Note: the PDK is modified. The flow below ran on ASAP7 with modified .lib files, in which the cells' delays, pin capacitances and power were randomly rescaled. The results are therefore not those of the original ASAP7. The other PDK files (.lef, .gds, wire RC) are unchanged.

--- config.mk ---
export PLATFORM = asap7
export DESIGN_NAME = paralelo_serial_tx
export DESIGN_NICKNAME = d
export VERILOG_FILES = /design/src/rtl/paralelo_serial_tx.sv
export SDC_FILE = /design/constraint.sdc
export NUM_CORES = 1
export LEC_CHECK = 0
export ABC_AREA = 1
export BC_NLDM_LIB_FILES = /design/modified/asap7sc7p5t_AO_RVT_FF_nldm_211120.lib /design/modified/asap7sc7p5t_INVBUF_RVT_FF_nldm_220122.lib /design/modified/asap7sc7p5t_OA_RVT_FF_nldm_211120.lib /design/modified/asap7sc7p5t_SIMPLE_RVT_FF_nldm_211120.lib /design/modified/asap7sc7p5t_SEQ_RVT_FF_nldm_220123.lib
export BUFFER_PORTS_ARGS = -buffer_cell BUFx2_ASAP7_75t_R
export CORE_AREA = 1 1 6 6.2
export CORNER = BC
export CTS_CLUSTER_DIAMETER = 20
export DETAILED_ROUTE_END_ITERATION = 10
export DIE_AREA = 0 0 7 7.2
export PLACE_DENSITY = 0.77
export SLEW_MARGIN = 5
export SYNTH_ARGS = -nofsm -noshare
export SYNTH_HDL_FRONTEND = slang
export SYNTH_SLANG_ARGS = --single-unit
--- constraint.sdc ---
# times in ps, capacitances in fF
create_clock -name clk_32f -period 106 [get_ports clk_32f]
set_clock_uncertainty 15 [all_clocks]
set_input_delay 0 -clock clk_32f [delete_from_list [all_inputs] [get_ports clk_32f]]
set_output_delay 0 -clock clk_32f [all_outputs]
set_load 5 [all_outputs]
--- src/rtl/paralelo_serial_tx.sv ---
// Parallel-to-serial transmitter: shifts bytes out MSB-first, one bit per clk_32f,
// with a comma preamble after reset/resync and comma fill whenever no data is offered.
module paralelo_serial_tx #(
  parameter logic [7:0]  COMMA       = 8'hBC,
  parameter int unsigned COMMA_COUNT = 4
) (
  input  logic       clk_32f,
  input  logic       reset,
  input  logic [7:0] data_in,
  input  logic       valid_in,
  input  logic       resync_in,
  output logic       ready_out,
  output logic       active_out,
  output logic       data_out
);

  localparam int unsigned        SYNC_W    = $clog2(COMMA_COUNT + 1);
  localparam logic [SYNC_W-1:0]  SYNC_ONE  = SYNC_W'(1);
  localparam logic [SYNC_W-1:0]  SYNC_FULL = SYNC_W'(COMMA_COUNT);
  localparam logic [2:0]         LAST_BIT  = 3'd7;

  logic [7:0]        shreg;
  logic [7:0]        shreg_nxt;
  logic [2:0]        bit_cnt;
  logic [2:0]        bit_cnt_nxt;
  logic [SYNC_W-1:0] sync_cnt;
  logic [SYNC_W-1:0] sync_cnt_nxt;
  logic              resync_pend;
  logic              resync_pend_nxt;
  logic              boundary;

  assign boundary   = (bit_cnt == LAST_BIT);
  assign active_out = (sync_cnt == SYNC_FULL);
  assign ready_out  = active_out && boundary && !resync_pend && !resync_in;

  // State register; the reset preload already counts as preamble comma #1.
  always_ff @(posedge clk_32f) begin
    if (reset) begin
      shreg       <= COMMA;
      bit_cnt     <= 3'd0;
      sync_cnt    <= SYNC_ONE;
      resync_pend <= 1'b0;
      data_out    <= 1'b0;
    end else begin
      shreg       <= shreg_nxt;
      bit_cnt     <= bit_cnt_nxt;
      sync_cnt    <= sync_cnt_nxt;
      resync_pend <= resync_pend_nxt;
      data_out    <= shreg[7];
    end
  end

  // Next-state: shift within a byte, choose the next byte at the boundary.
  always_comb begin
    shreg_nxt       = {shreg[6:0], 1'b0};
    bit_cnt_nxt     = bit_cnt + 3'd1;
    sync_cnt_nxt    = sync_cnt;
    resync_pend_nxt = resync_pend;

    if (boundary) begin
      if (resync_pend || resync_in) begin
        shreg_nxt       = COMMA;
        sync_cnt_nxt    = SYNC_ONE;
        resync_pend_nxt = 1'b0;
      end else if (sync_cnt < SYNC_FULL) begin
        shreg_nxt    = COMMA;
        sync_cnt_nxt = sync_cnt + SYNC_ONE;
      end else if (valid_in && ready_out) begin
        shreg_nxt = data_in;
      end else begin
        shreg_nxt = COMMA;
      end
    end else if (resync_in) begin
      resync_pend_nxt = 1'b1;
    end
  end

endmodule

--- asap7_excerpts/config.mk ---
# Excerpt of asap7/config.mk
# A value set with ?= is a default, which the design's own settings replace.
export DONT_USE_CELLS          = *x1p*_ASAP7* *xp*_ASAP7*
export DONT_USE_CELLS          += SDF* ICG*
export PLACE_DENSITY ?= 0.60
export MIN_ROUTING_LAYER       ?= M2
export MIN_CLK_ROUTING_LAYER   ?= M4
export MAX_ROUTING_LAYER       ?= M7
--- asap7_excerpts/tech.lef ---
# Excerpt of asap7/lef/asap7_tech_1x_201209.lef
LAYER M1
  TYPE ROUTING ;
  DIRECTION VERTICAL ;
  PITCH 0.036 ;
  WIDTH 0.018 ;
END M1
LAYER M2
  TYPE ROUTING ;
  DIRECTION HORIZONTAL ;
  WIDTH 0.018 ;
  PITCH 0.045 0.036 ;
END M2
LAYER M3
  TYPE ROUTING ;
  DIRECTION VERTICAL ;
  PITCH 0.036 ;
  WIDTH 0.018 ;
END M3
LAYER M4
  TYPE ROUTING ;
  DIRECTION HORIZONTAL ;
  PITCH 0.048 ;
  WIDTH 0.024 ;
END M4
LAYER M5
  TYPE ROUTING ;
  DIRECTION VERTICAL ;
  PITCH 0.048 ;
  WIDTH 0.024 ;
END M5
LAYER M6
  TYPE ROUTING ;
  DIRECTION HORIZONTAL ;
  PITCH 0.064 ;
  WIDTH 0.032 ;
END M6
LAYER M7
  TYPE ROUTING ;
  DIRECTION VERTICAL ;
  PITCH 0.064 ;
  WIDTH 0.032 ;
  TYPE ROUTING ;
  DIRECTION VERTICAL ;
END M7
# Excerpt of asap7/lef/asap7sc7p5t_28_R_1x_220121a.lef
SITE asap7sc7p5t
  CLASS CORE ;
  SIZE 0.054 BY 0.270 ;
END asap7sc7p5t
--- asap7_excerpts/setRC.tcl ---
# Excerpt of asap7/setRC.tcl
# Resistance in kohm and capacitance in fF, per um of wire. Final timing uses extracted values instead.
set_layer_rc -layer M2 -resistance 4.62311E-02 -capacitance 1.84542E-01
set_layer_rc -layer M3 -resistance 3.63251E-02 -capacitance 1.53955E-01
set_layer_rc -layer M4 -resistance 2.03083E-02 -capacitance 1.89434E-01
set_layer_rc -layer M5 -resistance 1.93005E-02 -capacitance 1.71593E-01
set_layer_rc -layer M6 -resistance 1.18619E-02 -capacitance 1.76146E-01
set_layer_rc -layer M7 -resistance 1.25311E-02 -capacitance 1.47030E-01
set_wire_rc -signal -resistance 3.23151E-02 -capacitance 1.73323E-01
set_wire_rc -clock -resistance 5.13971E-02 -capacitance 1.44549E-01
--- asap7_excerpts/modified/cells.lib ---
/* modified .lib: these are not the original PDK's values */
/* Excerpt of the modified library that the flow read. Cells: for some kinds of gate, the type with
   the most total area after synthesis (run 1). Some cells of the worst setup path after layout (run
   1) are included. Delay tables are given for some arcs of that path, cut to the rows and columns
   near its slews and loads. The other tables are samples, cut to their first index points. All
   files have the units and conditions of the first. Everything else is left out. */
/* /design/modified/asap7sc7p5t_AO_RVT_FF_nldm_211120.lib (modified) */
library (asap7sc7p5t_AO_RVT_FF_nldm_211120) {
  delay_model : table_lookup;
  capacitive_load_unit (1,ff);
  leakage_power_unit : "1pW";
  time_unit : "1ps";
  voltage_unit : "1V";
  input_threshold_pct_fall : 50;
  input_threshold_pct_rise : 50;
  nom_voltage : 0.77;
  output_threshold_pct_fall : 50;
  output_threshold_pct_rise : 50;
  slew_lower_threshold_pct_fall : 10;
  slew_lower_threshold_pct_rise : 10;
  slew_upper_threshold_pct_fall : 90;
  slew_upper_threshold_pct_rise : 90;
  lu_table_template (delay_template_7x7_x1) {
    variable_1 : input_net_transition;
    variable_2 : total_output_net_capacitance;
  }
  cell (AOI21x1_ASAP7_75t_R) {
    area : 0.11664;
    leakage_power () {
      value : 109.07;
    }
    pin (Y) {
      direction : output;
      function : "(!A1 * !B) + (!A2 * !B)";
      max_capacitance : 23.04;
      timing () {
        related_pin : "A1";
        timing_sense : negative_unate;
        timing_type : combinational;
        cell_rise (delay_template_7x7_x1) {
          index_1 ("5, 10");
          index_2 ("0.36, 0.72");
          values ( \
            "5.66973, 6.65415", \
            "6.56293, 7.6573" \
          );
        }
      }
    }
    pin (A1) {
      direction : input;
      capacitance : 1.63652;
    }
    pin (A2) {
      direction : input;
      capacitance : 1.4385;
    }
    pin (B) {
      direction : input;
      capacitance : 1.63894;
    }
  }
}
/* /design/modified/asap7sc7p5t_INVBUF_RVT_FF_nldm_220122.lib (modified) */
library (asap7sc7p5t_INVBUF_RVT_FF_nldm_211120) {
  lu_table_template (delay_template_7x7_x1) {
    variable_1 : input_net_transition;
    variable_2 : total_output_net_capacitance;
  }
  cell (BUFx6f_ASAP7_75t_R) {
    area : 0.1458;
    leakage_power () {
      value : 407.051;
    }
    pin (Y) {
      direction : output;
      function : "A";
      max_capacitance : 184.32;
      timing () {
        related_pin : "A";
        timing_sense : positive_unate;
        timing_type : combinational;
        cell_fall (delay_template_7x7_x1) {
          index_1 ("5, 10, 20");
          index_2 ("2.88, 5.76, 11.52, 23.04");
          values ( \
            "8.16347, 9.3051, 11.2236, 14.6269", \
            "9.35557, 10.4889, 12.4215, 15.818", \
            "11.5084, 12.6593, 14.5565, 17.9511" \
          );
        }
      }
    }
    pin (A) {
      direction : input;
      capacitance : 1.53313;
    }
  }
  cell (INVx1_ASAP7_75t_R) {
    area : 0.04374;
    leakage_power () {
      value : 30.0069;
    }
    pin (Y) {
      direction : output;
      function : "!A";
      max_capacitance : 46.08;
    }
    pin (A) {
      direction : input;
      capacitance : 0.758925;
    }
  }
  cell (INVx2_ASAP7_75t_R) {
    area : 0.05832;
    pin (Y) {
      direction : output;
      function : "!A";
      max_capacitance : 92.16;
      timing () {
        related_pin : "A";
        timing_sense : negative_unate;
        timing_type : combinational;
        cell_fall (delay_template_7x7_x1) {
          index_1 ("10, 20, 40");
          index_2 ("1.44, 2.88, 5.76");
          values ( \
            "3.80045, 5.23618, 7.58649", \
            "4.77893, 6.69504, 9.62268", \
            "5.99741, 8.5869, 12.496" \
          );
        }
      }
    }
    pin (A) {
      direction : input;
      capacitance : 1.4657;
    }
  }
}
/* /design/modified/asap7sc7p5t_OA_RVT_FF_nldm_211120.lib (modified) */
library (asap7sc7p5t_OA_RVT_FF_nldm_211120) {
  lu_table_template (delay_template_7x7_x1) {
    variable_1 : input_net_transition;
    variable_2 : total_output_net_capacitance;
  }
  power_lut_template (power_template_7x7_x1) {
    variable_1 : input_transition_time;
    variable_2 : total_output_net_capacitance;
  }
  cell (OAI21x1_ASAP7_75t_R) {
    area : 0.11664;
    leakage_power () {
      value : 153.845;
    }
    pin (Y) {
      direction : output;
      function : "(!A1 * !A2) + (!B)";
      max_capacitance : 46.08;
      timing () {
        related_pin : "A2";
        timing_sense : negative_unate;
        timing_type : combinational;
        cell_rise (delay_template_7x7_x1) {
          index_1 ("10, 20");
          index_2 ("1.44, 2.88, 5.76");
          values ( \
            "7.06299, 9.51166, 14.3576", \
            "8.44655, 11.0938, 15.9636" \
          );
        }
      }
      internal_power () {
        related_pin : "B";
        when : "(!A1 * A2)";
        rise_power (power_template_7x7_x1) {
          index_1 ("5, 10, 20");
          index_2 ("0.72, 1.44, 2.88");
          values ( \
            "0.443848, 0.45243, 0.464366", \
            "0.433566, 0.438744, 0.449687", \
            "0.433688, 0.437619, 0.441713" \
          );
        }
      }
    }
    pin (A1) {
      direction : input;
      capacitance : 1.5614;
    }
    pin (A2) {
      direction : input;
      capacitance : 1.35944;
    }
    pin (B) {
      direction : input;
      capacitance : 1.7374;
    }
  }
}
/* /design/modified/asap7sc7p5t_SIMPLE_RVT_FF_nldm_211120.lib (modified) */
library (asap7sc7p5t_SIMPLE_RVT_FF_nldm_250407) {
  lu_table_template (delay_template_7x7) {
    variable_1 : input_net_transition;
    variable_2 : total_output_net_capacitance;
  }
  power_lut_template (power_template_7x7) {
    variable_1 : input_transition_time;
    variable_2 : total_output_net_capacitance;
  }
  cell (AND3x1_ASAP7_75t_R) {
    area : 0.08748;
    cell_leakage_power : 66.4168;
    leakage_power () {
      value : 66.4168;
    }
    pin (Y) {
      direction : output;
      function : "(A * B * C)";
      max_capacitance : 46.08;
      timing () {
        related_pin : "A";
        timing_sense : positive_unate;
        timing_type : combinational;
        cell_rise (delay_template_7x7) {
          index_1 ("5, 10");
          index_2 ("0.72, 1.44");
          values ( \
            "11.2241, 13.0483", \
            "12.1189, 13.9329" \
          );
        }
      }
    }
    pin (A) {
      direction : input;
      capacitance : 0.731721;
    }
    pin (B) {
      direction : input;
      capacitance : 0.685941;
    }
    pin (C) {
      direction : input;
      capacitance : 0.722867;
    }
  }
  cell (NAND2x1_ASAP7_75t_R) {
    area : 0.08748;
    cell_leakage_power : 107.344;
    leakage_power () {
      value : 107.344;
    }
    pin (Y) {
      direction : output;
      function : "(!A) + (!B)";
      max_capacitance : 46.08;
      timing () {
        related_pin : "A";
        timing_sense : negative_unate;
        timing_type : combinational;
        cell_rise (delay_template_7x7) {
          index_1 ("5, 10, 20");
          index_2 ("0.72, 1.44");
          values ( \
            "6.7468, 8.48876", \
            "8.17276, 9.92513", \
            "10.696, 12.7811" \
          );
        }
      }
      internal_power () {
        related_pin : "B";
        rise_power (power_template_7x7) {
          index_1 ("5, 10");
          index_2 ("0.72, 1.44, 2.88");
          values ( \
            "0.163165, 0.178392, 0.192325", \
            "0.148816, 0.162027, 0.177394" \
          );
        }
      }
    }
    pin (A) {
      direction : input;
      capacitance : 1.08977;
    }
    pin (B) {
      direction : input;
      capacitance : 1.09136;
    }
  }
  cell (NOR2x1_ASAP7_75t_R) {
    area : 0.08748;
    cell_leakage_power : 63.7633;
    leakage_power () {
      value : 63.7633;
    }
    pin (Y) {
      direction : output;
      function : "(!A * !B)";
      max_capacitance : 46.08;
      timing () {
        related_pin : "A";
        timing_sense : negative_unate;
        timing_type : combinational;
        cell_rise (delay_template_7x7) {
          index_1 ("5, 10, 20");
          index_2 ("0.72, 1.44, 2.88");
          values ( \
            "6.10934, 7.81028, 11.1371", \
            "7.20671, 8.96194, 12.3054", \
            "8.62048, 10.7132, 14.4283" \
          );
        }
      }
    }
    pin (A) {
      direction : input;
      capacitance : 1.547;
    }
    pin (B) {
      direction : input;
      capacitance : 1.56795;
    }
  }
  cell (OR3x2_ASAP7_75t_R) {
    area : 0.10206;
    pin (Y) {
      direction : output;
      function : "(A) + (B) + (C)";
      max_capacitance : 92.16;
      timing () {
        related_pin : "A";
        timing_sense : positive_unate;
        timing_type : combinational;
        cell_fall (delay_template_7x7) {
          index_1 ("10, 20, 40");
          index_2 ("2.88, 5.76");
          values ( \
            "17.464, 20.5381", \
            "19.3129, 22.382", \
            "22.9099, 25.9887" \
          );
        }
      }
    }
    pin (A) {
      direction : input;
      capacitance : 0.746211;
    }
    pin (B) {
      direction : input;
      capacitance : 0.698973;
    }
    pin (C) {
      direction : input;
      capacitance : 0.733485;
    }
  }
  cell (OR4x1_ASAP7_75t_R) {
    area : 0.10206;
    pin (Y) {
      direction : output;
      function : "(A) + (B) + (C) + (D)";
      max_capacitance : 46.08;
      timing () {
        related_pin : "B";
        timing_sense : positive_unate;
        timing_type : combinational;
        cell_fall (delay_template_7x7) {
          index_1 ("5, 10, 20");
          index_2 ("1.44, 2.88");
          values ( \
            "17.3034, 20.3596", \
            "17.9148, 20.9705", \
            "19.3014, 22.3585" \
          );
        }
      }
    }
    pin (A) {
      direction : input;
      capacitance : 0.7489;
    }
    pin (B) {
      direction : input;
      capacitance : 0.699555;
    }
    pin (C) {
      direction : input;
      capacitance : 0.698061;
    }
    pin (D) {
      direction : input;
      capacitance : 0.718705;
    }
  }
  cell (OR5x1_ASAP7_75t_R) {
    area : 0.11664;
    cell_leakage_power : 82.2824;
    leakage_power () {
      value : 82.2824;
    }
    pin (Y) {
      direction : output;
      function : "(A) + (B) + (C) + (D) + (E)";
      max_capacitance : 46.08;
    }
    pin (A) {
      direction : input;
      capacitance : 0.646768;
    }
    pin (B) {
      direction : input;
      capacitance : 0.595625;
    }
    pin (C) {
      direction : input;
      capacitance : 0.59334;
    }
    pin (D) {
      direction : input;
      capacitance : 0.593803;
    }
    pin (E) {
      direction : input;
      capacitance : 0.64028;
    }
  }
  cell (XOR2x2_ASAP7_75t_R) {
    area : 0.16038;
    cell_leakage_power : 277.587;
    leakage_power () {
      value : 277.587;
    }
    pin (Y) {
      direction : output;
      function : "(A * !B) + (!A * B)";
      max_capacitance : 92.16;
      timing () {
        related_pin : "A";
        timing_sense : non_unate;
        timing_type : combinational;
        cell_rise (delay_template_7x7) {
          index_1 ("5, 10, 20");
          index_2 ("1.44, 2.88");
          values ( \
            "14.0825, 15.6586", \
            "14.9771, 16.5557", \
            "16.5328, 18.1127" \
          );
        }
      }
    }
    pin (A) {
      direction : input;
      capacitance : 1.23482;
    }
    pin (B) {
      direction : input;
      capacitance : 1.34136;
    }
  }
}
/* /design/modified/asap7sc7p5t_SEQ_RVT_FF_nldm_220123.lib (modified) */
library (asap7sc7p5t_SEQ_RVT_FF_nldm_220123) {
  lu_table_template (delay_template_7x7) {
    variable_1 : input_net_transition;
    variable_2 : total_output_net_capacitance;
  }
  power_lut_template (passive_power_template_7x1) {
    variable_1 : input_transition_time;
  }
  cell (DFFHQNx1_ASAP7_75t_R) {
    area : 0.2916;
    leakage_power () {
      value : 266.735;
    }
    pin (QN) {
      direction : output;
      function : "IQN";
      max_capacitance : 46.08;
      timing () {
        related_pin : "CLK";
        timing_sense : non_unate;
        timing_type : rising_edge;
        cell_fall (delay_template_7x7) {
          index_1 ("10, 20");
          index_2 ("0.72, 1.44, 2.88, 5.76");
          values ( \
            "18.5603, 20.5244, 23.7023, 28.5747", \
            "20.0536, 22.0182, 25.1927, 30.0667" \
          );
        }
      }
    }
    pin (CLK) {
      direction : input;
      capacitance : 0.673393;
      internal_power () {
        when : "(!D * !QN)";
        fall_power (passive_power_template_7x1) {
          index_1 ("5, 10, 20");
          values ( \
            "0.518256, 0.514073, 0.510349" \
          );
        }
      }
    }
    pin (D) {
      direction : input;
      capacitance : 0.801542;
    }
    ff (IQN,IQNN) {
      clocked_on : "CLK";
      next_state : "!D";
    }
  }
}
(results with the modified .lib)
After elaboration in Yosys (flattened, before gate mapping). Cells that the tools add are included.

Logic and storage cells: 35. Output and inout bits: 3. Input bits: 12. Register bits after elaboration: 16.

Multiplexer cells: 9. Order comparisons: 1. Equality and inequality tests: 3. Reduce and logical (&&, ||, !) cells: 12. Bitwise gates (word level): 2. Add/sub/neg operators: 2.

Operator list (number): 8-bit two-way mux (4); 3-bit by 1-bit adder with 3-bit output (second input constant) (2); 3-bit equality test (second input constant) (2); 3-bit two-way mux (2); 5-bit OR reduction (1); 1-bit logical AND (4); 2-bit AND reduction (2); 2-bit nonzero test (2); 3-bit less-than comparator (second input constant) (1); 1-bit two-way mux (3); 1-bit logical NOT (2); 2-bit by 1-bit inequality test with 1-bit output (second input constant) (1); 1-bit NOT (2); 1-bit logical OR (1).

Longest topological paths before layout. Gate-level depths: netlist (run 1).

Word-level depth: 9. Depth in mapped cells: 8. Gate-level depth less buffers: 6.

Least setup slack after synthesis (run 1). Ideal clock, no wire load.

Path type: reg-to-reg. Start: register bit_cnt[1]. End: register shreg[1]. Arrival: 92.6 ps. Stages on the path, launching flop included: 7. Data required time: 82.6 ps. Period minus slack after synthesis: 116.0 ps. Buffers on the path: 3. Setup time: 8.4 ps. Setup slack: -10.0 ps. Cell sequence: DFFHQNx1 -> BUFx6f -> OR3x1 -> BUFx6f -> OR4x1 -> BUFx6f -> OAI21x1.

Cells in the longest elaborated chain, start to end: 9.

Ends and longest elaborated chain: from (decl) (RTL line 24) `logic [2:0] bit_cnt;`; from (signal assigned) (RTL line 46) `bit_cnt <= bit_cnt_nxt;`; 3-bit equality test * (RTL line 32) `assign boundary = (bit_cnt == LAST_BIT);`; 1-bit logical AND (3 in series) (RTL line 34) `assign ready_out = active_out && boundary && !resync_pend && !resync_in;`; 1-bit logical AND (RTL line 68) `end else if (valid_in && ready_out) begin`; 8-bit two-way mux (RTL line 68); 8-bit two-way mux (RTL line 65) `end else if (sync_cnt < SYNC_FULL) begin`; 8-bit two-way mux (RTL line 61) `if (resync_pend || resync_in) begin`; 8-bit two-way mux * (RTL line 60) `if (boundary) begin`; to (signal assigned) (RTL line 45) `shreg <= shreg_nxt;`; to (decl) (RTL line 22) `logic [7:0] shreg;`.

Every way passes the cells marked *; elsewhere a longest branch is shown, timed or not. A chain may end at the register's enable or synchronous reset.

Worst setup path in the final report (run 1).
Start: register bit_cnt[0]. End: register shreg[4].

Same word-level chain as after synthesis.

The excerpt's cells in the synthesized netlist (run 1).
Cells by type: DFFHQNx1 (number 16, area of all instances 4.666 um^2); OAI21x1 (number 10, area of all instances 1.166 um^2); NAND2x1 (number 11, area of all instances 0.962 um^2); BUFx6f (number 4, area of all instances 0.583 um^2); OR5x1 (number 5, area of all instances 0.583 um^2); INVx1 (number 11, area of all instances 0.481 um^2); AND3x1 (number 5, area of all instances 0.437 um^2); NOR2x1 (number 5, area of all instances 0.437 um^2); INVx2 (number 7, area of all instances 0.408 um^2); XOR2x2 (number 1, area of all instances 0.160 um^2); AOI21x1 (number 1, area of all instances 0.117 um^2); OR4x1 (number 1, area of all instances 0.102 um^2); types not in the excerpt (9) (number 12, area of all instances 1.239 um^2); total (number 89, area of all instances 11.343 um^2).

Cell delays on the worst setup path of the routed design (run 1). With extracted wires. A load is pins plus wire; the timer also models wire resistance, so a delay can differ from the table's value at that load.

Path type: reg-to-reg. Launch clock arrival: 24.7 ps.

Arc by arc: DFFHQNx1 (arc CLK->QN, edges rise->fall, wire delay to the input 0.0 ps, input slew 18.6 ps, load 1.75 fF, arc delay 22.4 ps); OR3x2 (arc A->Y, edges fall->fall, wire delay to the input 0.2 ps, input slew 10.7 ps, load 3.34 fF, arc delay 17.9 ps); BUFx6f (arc A->Y, edges fall->fall, wire delay to the input 0.2 ps, input slew 10.1 ps, load 4.16 fF, arc delay 9.8 ps); OR4x1 (arc B->Y, edges fall->fall, wire delay to the input 0.3 ps, input slew 5.1 ps, load 1.67 fF, arc delay 17.7 ps); BUFx6f (arc A->Y, edges fall->fall, wire delay to the input 0.1 ps, input slew 9.8 ps, load 13.83 fF, arc delay 12.5 ps); OAI21x1 (arc A2->Y, edges fall->rise, wire delay to the input 1.4 ps, input slew 12.1 ps, load 1.72 fF, arc delay 7.8 ps); INVx2 (arc A->Y, edges rise->fall, wire delay to the input 0.2 ps, input slew 10.7 ps, load 0.90 fF, arc delay 3.3 ps).

Arrival: 118.6 ps. Data required time: 113.7 ps. Setup slack: -4.9 ps.

(results with the modified .lib)
==> flow_summary.json, run 1 <==
{
  "outcome": "finished, violations left",
  "finalMaxSlewViolations": 0,
  "synth_cell_types": 21,
  "layout_commonest_cell": "BUFx2",
  "maxCapViolations": 0,
  "cts_sinks": 16,
  "syn_area_per_cell_um2": 0.127,
  "finalCritPeriodShare_pct": 105,
  "grt_pass1_vias": 894,
  "critPathCaptureType": "register",
  "cp_common_cell": "BUFx6f",
  "crit_path_max_incr_delay_ps": 22,
  "critPathTopFamily": "simple AND/OR/NAND/NOR gates",
  "critPathLaunchType": "register",
  "internal_power_w": 0.000259,
  "violations": "negative setup slack",
  "vias_per_cell": 4.97,
  "crit_type": "register to register",
  "firstDrtPassIters": 2,
  "core.rowCount": 18,
  "clk_path_buf_depth": 2,
  "grtUsageTotal_pct": 5.91,
  "clockPowerShare_pct": 36.2,
  "clkTransAtPathRegs_ps": 19,
  "worst-path-buf-inv": 3,
  "power-per-cell-area_mw_per_mm2": 23500,
  "syn_inst": 89,
  "async_flop_share_pct": 0,
  "finalPower_w": 0.000403,
  "routabilityCongestion": 0.460,
  "synth_fp_nets": 101,
  "p_sw_share_pct": 35.7,
  "die_h_um": 7.20,
  "dpl_worst_slack_ps": 0.447,
  "grt_overflow": 0,
  "period_minus_slack_ps": 111,
  "vdd_ir_drop_max_mv": 10.2,
  "fin_tns_setup_ps": -31.9,
  "drtIter0Drc": 31,
  "die_w_um": 7,
  "final_cell_mix": "51 x BUFx2, 14 x DFFHQNx1, 13 x BUFx3",
  "yosys_register_bits": 16,
  "cts_tree": "done",
  "n_fill_cell": 118,
  "final_cells": 187,
  "timing.fmax_mhz": 9020,
  "dpl.cell_count": 143,
  "routed_wl_um": 215,
  "vias": 930,
  "worstMarginPinSlew_ps": 21.3,
  "critPathLaunch": "bit_cnt[0]",
  "rsz0062_at_grt": "yes",
  "hold_viol_final": 0,
  "cp_cell_sequence": "OR3x2 > BUFx6f > OR4x1 > BUFx6f > OAI21x1 > INVx2",
  "htreeDepth": 1,
  "p_sw_w": 0.000144,
  "setup_violations": 9,
  "nets": 164,
  "clkLatencyLatePin_ps": 25,
  "synth.top_cell.area_share_pct": 41.1,
  "p_comb_share_pct": 21.2,
  "wl_per_cell_um": 1.15,
  "syn2layout_area_growth_pct": 51.2,
  "critical_path.slowest_cell": "DFFHQNx1",
  "max-slew-margin-rel_pct": 93.4,
  "cts_made_buffers": 3,
  "hp-class": "primary input to register",
  "dp_hpwl_um": 134,
  "coreArea_um2": 24.1,
  "grt_pass1_wl_um": 372,
  "antenna_left": 0,
  "dieArea_um2": 50.4,
  "crit_required_ps": 114,
  "synth_top_area_cell": "DFFHQNx1",
  "cts_root_buf": "BUFx2",
  "initial_utilization_pct": 47.0,
  "grt_max_degree": 10,
  "layout-drive-gt1-share_pct": 58.3,
  "r2r-start": "bit_cnt[0]",
  "cp.arrival_ps": 119,
  "seq_power_share_pct": 42.6,
  "boundaryPins": 15,
  "drcViolationCount": 0,
  "critPathMaxFanout": 8,
  "leakagePower_nw": 17.5,
  "synth_warnings": 1,
  "antenna_cells": 0,
  "synth_area_leaders": "DFFHQNx1 41%, OAI21x1 10%, NAND2x1 8.5%, BUFx6f 5.1%, OR5x1 5.1%",
  "syn_area_um2": 11.3,
  "setup_slack_ps": -4.88,
  "synth-main-ff-cell": "DFFHQNx1",
  "hp-start": "resync_in",
  "portBuffers": 14,
  "seq_area_frac_synth_pct": 41.1
}
==> metrics by stage <==
stage               hold WS, ps  utilization, %  cell area, µm²
finish                     3.82            71.0            17.1
global route               5.02            71.0            17.1
CTS                        4.01            71.0            17.1
detailed placement        0.335            56.6            13.7
global placement         -0.179            56.6            13.7
floorplan                 -9.00               -            11.4
==> power groups by stage <==
stage	clock (W)	combinational, W	sequential (W)
6_report	0.000146	0.0000854	0.000172
5_1_grt	0.000153	0.0000893	0.000172
4_1_cts	0.000146	0.0000843	0.000172
3_5_place_dp	0	0.0000598	0.000178
3_3_place_gp	0	0.0000592	0.000177
2_1_floorplan	0	0.0000463	0.000178
==> sequential cells by signal, summed over array words and instances (netlist names) <==
name,count
shreg,8
bit_cnt,3
sync_cnt,3
data_out,1
resync_pend,1
==> cell families (layout without fill, tap and decap cells) <==
logic type,Yosys count,in the layout,share of synthesized area [%]
xor gates and xnor gates,1,1,1.41
DFF,16,16,41.1
AOI/OAI and AO/OA,13,13,13.0
buffers and inverters,23,85,13.6
and+or+nand+nor,36,36,30.8
==> tightest hold or removal path, cell delays in order <==
cell	delay, ps
BUFx2	7
BUFx2	8
BUFx2	8
INVx1	4
AND2x2	10
INVx1	4
AND3x1	8
==> synth_stat cells, types with 2 or more instances <==
cell	instances
DFFHQNx1	16
INVx1	11
NAND2x1	11
OAI21x1	10
INVx2	7
AND3x1	5
NOR2x1	5
OR5x1	5
BUFx6f	4
AND2x2	2
OR2x2	2
OR3x1	2
==> per-layer routing <==
metal,global-route usage [%],wire length (µm),up-vias
M7,0,0,-
M5,2.50,9,0
M1,-,-,405
M6,0,0,0
M2,13.0,87,471
M3,11.2,102,40
M4,2.30,15,14
==> area by class of cell <==
type	count	area, µm²	area share, %
Sequential cell	16	4.69	27.4
Tap cell	36	1.05	6.12
Timing Repair Buffer	63	4.93	28.7
Clock buffer	4	0.335	1.96
Inverter	18	0.933	5.44
Multi-Input combinational cell	50	5.21	30.4
==> worst paths after layout <==
check                                    to  slack (ps)  cells after the start
worst max-delay path               shreg[4]          -5                      6
worst min register to register     shreg[1]           9                      2
worst max register to register     shreg[4]          -5                      6
worst min-delay path            resync_pend           4                      7
==> timing repair <==
item                                   CTS  global route
setup endpoints to repair                2             9
endpoints found under the hold margin   16             0
resized for setup                        6             1
gates cloned                             0             0
hold buffers                            35             0
pin swaps                                1             0
setup buffers                            5             0
No activity file was read; power rests on OpenSTA's default activity.
==> inputs of run 2 (changes only) <==
--- a/config.mk
+++ b/config.mk
@@ -14,6 +14,7 @@
 export DETAILED_ROUTE_END_ITERATION = 10
 export DIE_AREA = 0 0 7 7.2
 export PLACE_DENSITY = 0.77
+export SKIP_LAST_GASP = 1
 export SLEW_MARGIN = 5
 export SYNTH_ARGS = -nofsm -noshare
 export SYNTH_HDL_FRONTEND = slang
(results with the modified .lib)
==> run 2 against run 1 <==
  * The flow still finishes with violations (negative setup slack)
  * Highest routed layer unchanged
  * Largest cell class unchanged
  * Critical path depth unchanged
  * Maximum frequency rose by 0.57%
  * Sequential power barely moved
  * Combinational power grew 0.5%
  * Die area stayed put
  * Clock power decreased by 3%
==> flow_summary.json, run 2 (synthesis gave the netlist of run 1 again) <==
{
  "critPathCaptureType": "register",
  "crit_required_ps": 113,
  "finalMaxSlewViolations": 0,
  "maxCapViolations": 0,
  "drtIter0Drc": 35,
  "cts_tree": "done",
  "die_h_um": 7.20,
  "initial_utilization_pct": 47.0,
  "routed_wl_um": 217,
  "nets": 164,
  "setup_slack_ps": -4.25,
  "cts_sinks": 16,
  "finalCritPeriodShare_pct": 104,
  "firstDrtPassIters": 2,
  "crit_type": "register to register",
  "clkLatencyLatePin_ps": 24,
  "vias": 961,
  "grt_overflow": 0,
  "violations": "negative setup slack",
  "clk_path_buf_depth": 2,
  "coreArea_um2": 24.1,
  "final_area_um2": 17.1,
  "dieArea_um2": 50.4,
  "outcome": "finished, violations left",
  "dp_hpwl_um": 134,
  "critPathMaxFanout": 8,
  "portBuffers": 14,
  "regMostFlops": "shreg",
  "dpl_worst_slack_ps": 0.447,
  "final_cell_mix": "51 x BUFx2, 14 x DFFHQNx1, 13 x BUFx3",
  "power-per-cell-area_mw_per_mm2": 23300,
  "die_w_um": 7,
  "cts_root_buf": "BUFx2",
  "leakagePower_nw": 17.5,
  "dpl.cell_count": 143,
  "cp.arrival_ps": 117,
  "hp-class": "primary input to register",
  "largest_reg_flops": 8,
  "wl_per_cell_um": 1.16,
  "grt_max_degree": 10,
  "critPathLaunchType": "register",
  "grt_pass1_wl_um": 374,
  "cts_made_buffers": 3,
  "syn2layout_area_growth_pct": 51.2,
  "setup_violations": 9,
  "grt_pass1_vias": 899,
  "core.rowCount": 18,
  "boundaryPins": 15,
  "clkTransAtPathRegs_ps": 18,
  "hold_viol_final": 0,
  "worstMarginPinSlew_ps": 21.2,
  "max-slew-margin-rel_pct": 93.4,
  "htreeDepth": 1,
  "antenna_left": 0,
  "placed_area_um2": 13.7,
  "period_minus_slack_ps": 110,
  "routabilityCongestion": 0.460,
  "timing.fmax_mhz": 9070,
  "drcViolationCount": 0,
  "final_cells": 187,
  "layout-drive-gt1-share_pct": 58.3,
  "vias_per_cell": 5.14,
  "largestRegisters": "shreg: 8 flops, bit_cnt: 3 flops, sync_cnt: 3 flops",
  "layout_commonest_cell": "BUFx2",
  "grtUsageTotal_pct": 5.79,
  "rsz0062_at_grt": "yes",
  "antenna_cells": 0,
  "vdd_ir_drop_max_mv": 13.1
}
run 2: cell counts in the layout (fill, tap and decap cells not counted):
No cell type changed its count.
run 2: what timing repair did:
item,CTS,global route
hold buffers,35,0
endpoints found under the hold margin,16,0
pin swaps,1,0
endpoints found under the setup margin,2,10
gates resized for setup,5,2
setup buffers,5,0
run 2: layout make-up:
cell class	instances	area [µm²]
clock buffer	4	0.335
multi-input combinational	50	5.21
tap	36	1.05
fill	120	7.00
sequential	16	4.69
timing repair buffer	63	4.93
inverter	18	0.933
run 2: final timing paths:
kind,cells past startpoint,startpoint,slack (ps),endpoint
worst max-delay path,6,bit_cnt[0],-4,shreg[4]
worst min-delay path,7,resync_in,5,resync_pend
worst max register to register,6,bit_cnt[0],-4,shreg[4]
worst min register to register,2,shreg[0],9,shreg[1]
run 2: stage by stage:
stage	setup TNS (ps)	power, W	util [%]	hold slack (ps)
after detailed placement	0	0.000237	56.6	0.335
after global placement	0	0.000237	56.6	-0.179
final	-28.7	0.000400	71.0	4.70
after CTS	-29.1	0.000402	70.7	4.01
after global routing	-48.1	0.000410	71.0	6.70
after floorplan	-71.6	0.000224	-	-9.00
run 2: routing by layer:
metal	global-route usage, %	vias to the layer above	routed length, µm
M1	-	405	-
M2	12.6	493	84
M3	11.8	52	108
M4	2.05	11	17
M5	1.72	0	5
M6	0	0	0
M7	0	-	0
run 2: power by group:
part | switching [W] | internal, W | leakage, nW
clock network | 0.0000899 | 0.0000522 | 0.339
registers | 0.00000505 | 0.000167 | 4.39
logic | 0.0000457 | 0.0000401 | 12.7
run 2: worst max-delay path: stages (launching register included):
cell      delay (ps)
DFFHQNx1          23
OR3x2             18
BUFx6f            10
OR4x1             18
BUFx6f            13
OAI21x1            8
INVx2              3
==> inputs of run 3 (changes only) <==
==> constraint.sdc (replaced) <==
# times in ps, capacitances in fF
create_clock -name clk_32f -period 90 [get_ports clk_32f]
set_clock_uncertainty 15 [all_clocks]
set_input_delay 0 -clock clk_32f [delete_from_list [all_inputs] [get_ports clk_32f]]
set_output_delay 0 -clock clk_32f [all_outputs]
set_load 5 [all_outputs]
(results with the modified .lib)
==> run 3 against run 2 <==
  * The flow still finishes with violations (negative setup slack)
  * Critical path depth up 1
  * Flip-flop and latch count unchanged
  * Wire length up 11%
  * Worst setup slack worse by 17 ps
  * Clock power up 18%
  * Largest power group unchanged
  * Highest routed layer unchanged
==> flow_summary.json, run 3 (synthesis gave the netlist of run 1 again) <==
{
  "coreArea_um2": 24.1,
  "die_h_um": 7.20,
  "setup_slack_ps": -21.6,
  "critPathMaxFanout": 6,
  "power-per-cell-area_mw_per_mm2": 27200,
  "regMostFlops": "shreg",
  "core.rowCount": 18,
  "period_minus_slack_ps": 112,
  "layout-drive-gt1-share_pct": 60.0,
  "r2r_slack_ps": -22,
  "cp.arrival_ps": 116,
  "r2r-end": "shreg[7]",
  "leakagePower_nw": 18.4,
  "finalMaxSlewViolations": 0,
  "largest_reg_flops": 8,
  "routabilityCongestion": 0.472,
  "hold_viol_final": 0,
  "r2r-start": "bit_cnt[1]",
  "syn2layout_area_growth_pct": 54.9,
  "layout_commonest_cell": "BUFx2",
  "critPathLaunch": "bit_cnt[1]",
  "critPathCapture": "shreg[7]",
  "clkLatencyLatePin_ps": 24,
  "n_fill_cell": 115,
  "clk_path_buf_depth": 2,
  "firstDrtPassIters": 2,
  "dpl.cell_count": 148,
  "wl_m3_um": 125,
  "boundaryPins": 15,
  "cts_root_buf": "BUFx2",
  "final_cells": 186,
  "initial_utilization_pct": 47.0,
  "maxCapViolations": 0,
  "worstMarginPinSlew_ps": 20.2,
  "violations": "negative setup slack",
  "antenna_left": 0,
  "max-slew-margin-rel_pct": 93.7,
  "vdd_ir_drop_max_mv": 13.2,
  "die_w_um": 7,
  "cts_made_buffers": 3,
  "drtIter0Drc": 9,
  "portBuffers": 14,
  "wl_m4_um": 16,
  "dieArea_um2": 50.4,
  "wl_per_cell_um": 1.30,
  "critPathLaunchType": "register",
  "vias": 976,
  "finalCritPeriodShare_pct": 124,
  "grt_overflow": 0,
  "final_cell_mix": "43 x BUFx2, 19 x BUFx3, 16 x DFFHQNx1",
  "hp-class": "primary input to register",
  "routed_wl_um": 241,
  "grt_pass1_wl_um": 406,
  "timing.fmax_mhz": 8960,
  "reg2reg_depth": 7,
  "largestRegisters": "shreg: 8 flops, bit_cnt: 3 flops, sync_cnt: 3 flops",
  "rsz0062_at_grt": "yes",
  "grt_pass1_vias": 1000,
  "cts_tree": "done",
  "crit_type": "register to register",
  "htreeDepth": 1,
  "hp-start": "data_in[3]",
  "setup_violations": 14,
  "drcViolationCount": 0,
  "fin_tns_setup_ps": -228,
  "dp_hpwl_um": 146,
  "nets": 163,
  "crit_required_ps": 95,
  "wl_m2_um": 86,
  "antenna_cells": 0,
  "critPathCaptureType": "register",
  "cts_sinks": 16,
  "grtUsageTotal_pct": 6.36,
  "final_area_um2": 17.6,
  "placed_area_um2": 14.2,
  "outcome": "finished, violations left",
  "clkTransAtPathRegs_ps": 19,
  "grt_max_degree": 10,
  "vias_per_cell": 5.25
}
run 3: through the flow:
step	setup WS (ps)	utilization [%]	hold WS, ps	power (W)
after floorplan	-25.2	-	-9.00	0.000264
after global placement	-14.3	58.9	-0.120	0.000281
after detailed placement	-14.5	58.9	0.245	0.000283
after CTS	-19.9	70.5	0.0884	0.000470
after global routing	-24.2	72.8	0.500	0.000491
final	-21.6	72.8	0.208	0.000477
run 3: where the power goes:
group	total (W)	switching (W)	internal, W
Combinational	0.000105	0.0000564	0.0000487
Clock	0.000168	0.000107	0.0000615
Sequential	0.000204	0.00000766	0.000196
run 3: how the worst min path moves through the flow:
stage,cells after the start,end
3_3_place_gp,3,shreg[6]
3_5_place_dp,3,shreg[6]
6_report,6,shreg[3]
4_1_cts,6,shreg[3]
2_1_floorplan,2,shreg[1]
5_1_grt,6,shreg[0]
run 3: critical path, stage by stage, from the launching register on:
cell,delay [ps]
DFFHQNx1,22
OR3x2,19
BUFx6f,10
NAND2x2,10
INVx4,9
NAND2x2,10
OAI21x1,7
INVx2,3
run 3: final cells by class:
class,count,area [µm²],share of cell area [%]
multi-input combinational,50,5.55,31.6
sequential,16,4.67,26.6
timing repair buffer,62,5.02,28.5
tap,36,1.05,5.98
inverter,18,0.948,5.39
clock buffer,4,0.335,1.91
run 3: timing repair:
| item | 4_1_cts | 5_1_grt |
|---|---|---|
| endpoints found under the setup margin | 13 | 14 |
| hold buffers | 28 | 0 |
| endpoints found under the hold margin | 16 | 0 |
| pin swaps | 3 | 5 |
| setup buffers | 3 | 4 |
| gates resized for setup | 7 | 7 |
run 3: layer usage:
metal	vias to the layer above	GRT usage, %	part of all wire (%)
M7	-	0	0
M6	0	0	0
M5	0	2.93	5.0
M4	14	1.39	6.6
M3	58	13.6	52
M2	501	13.0	36
M1	403	-	-
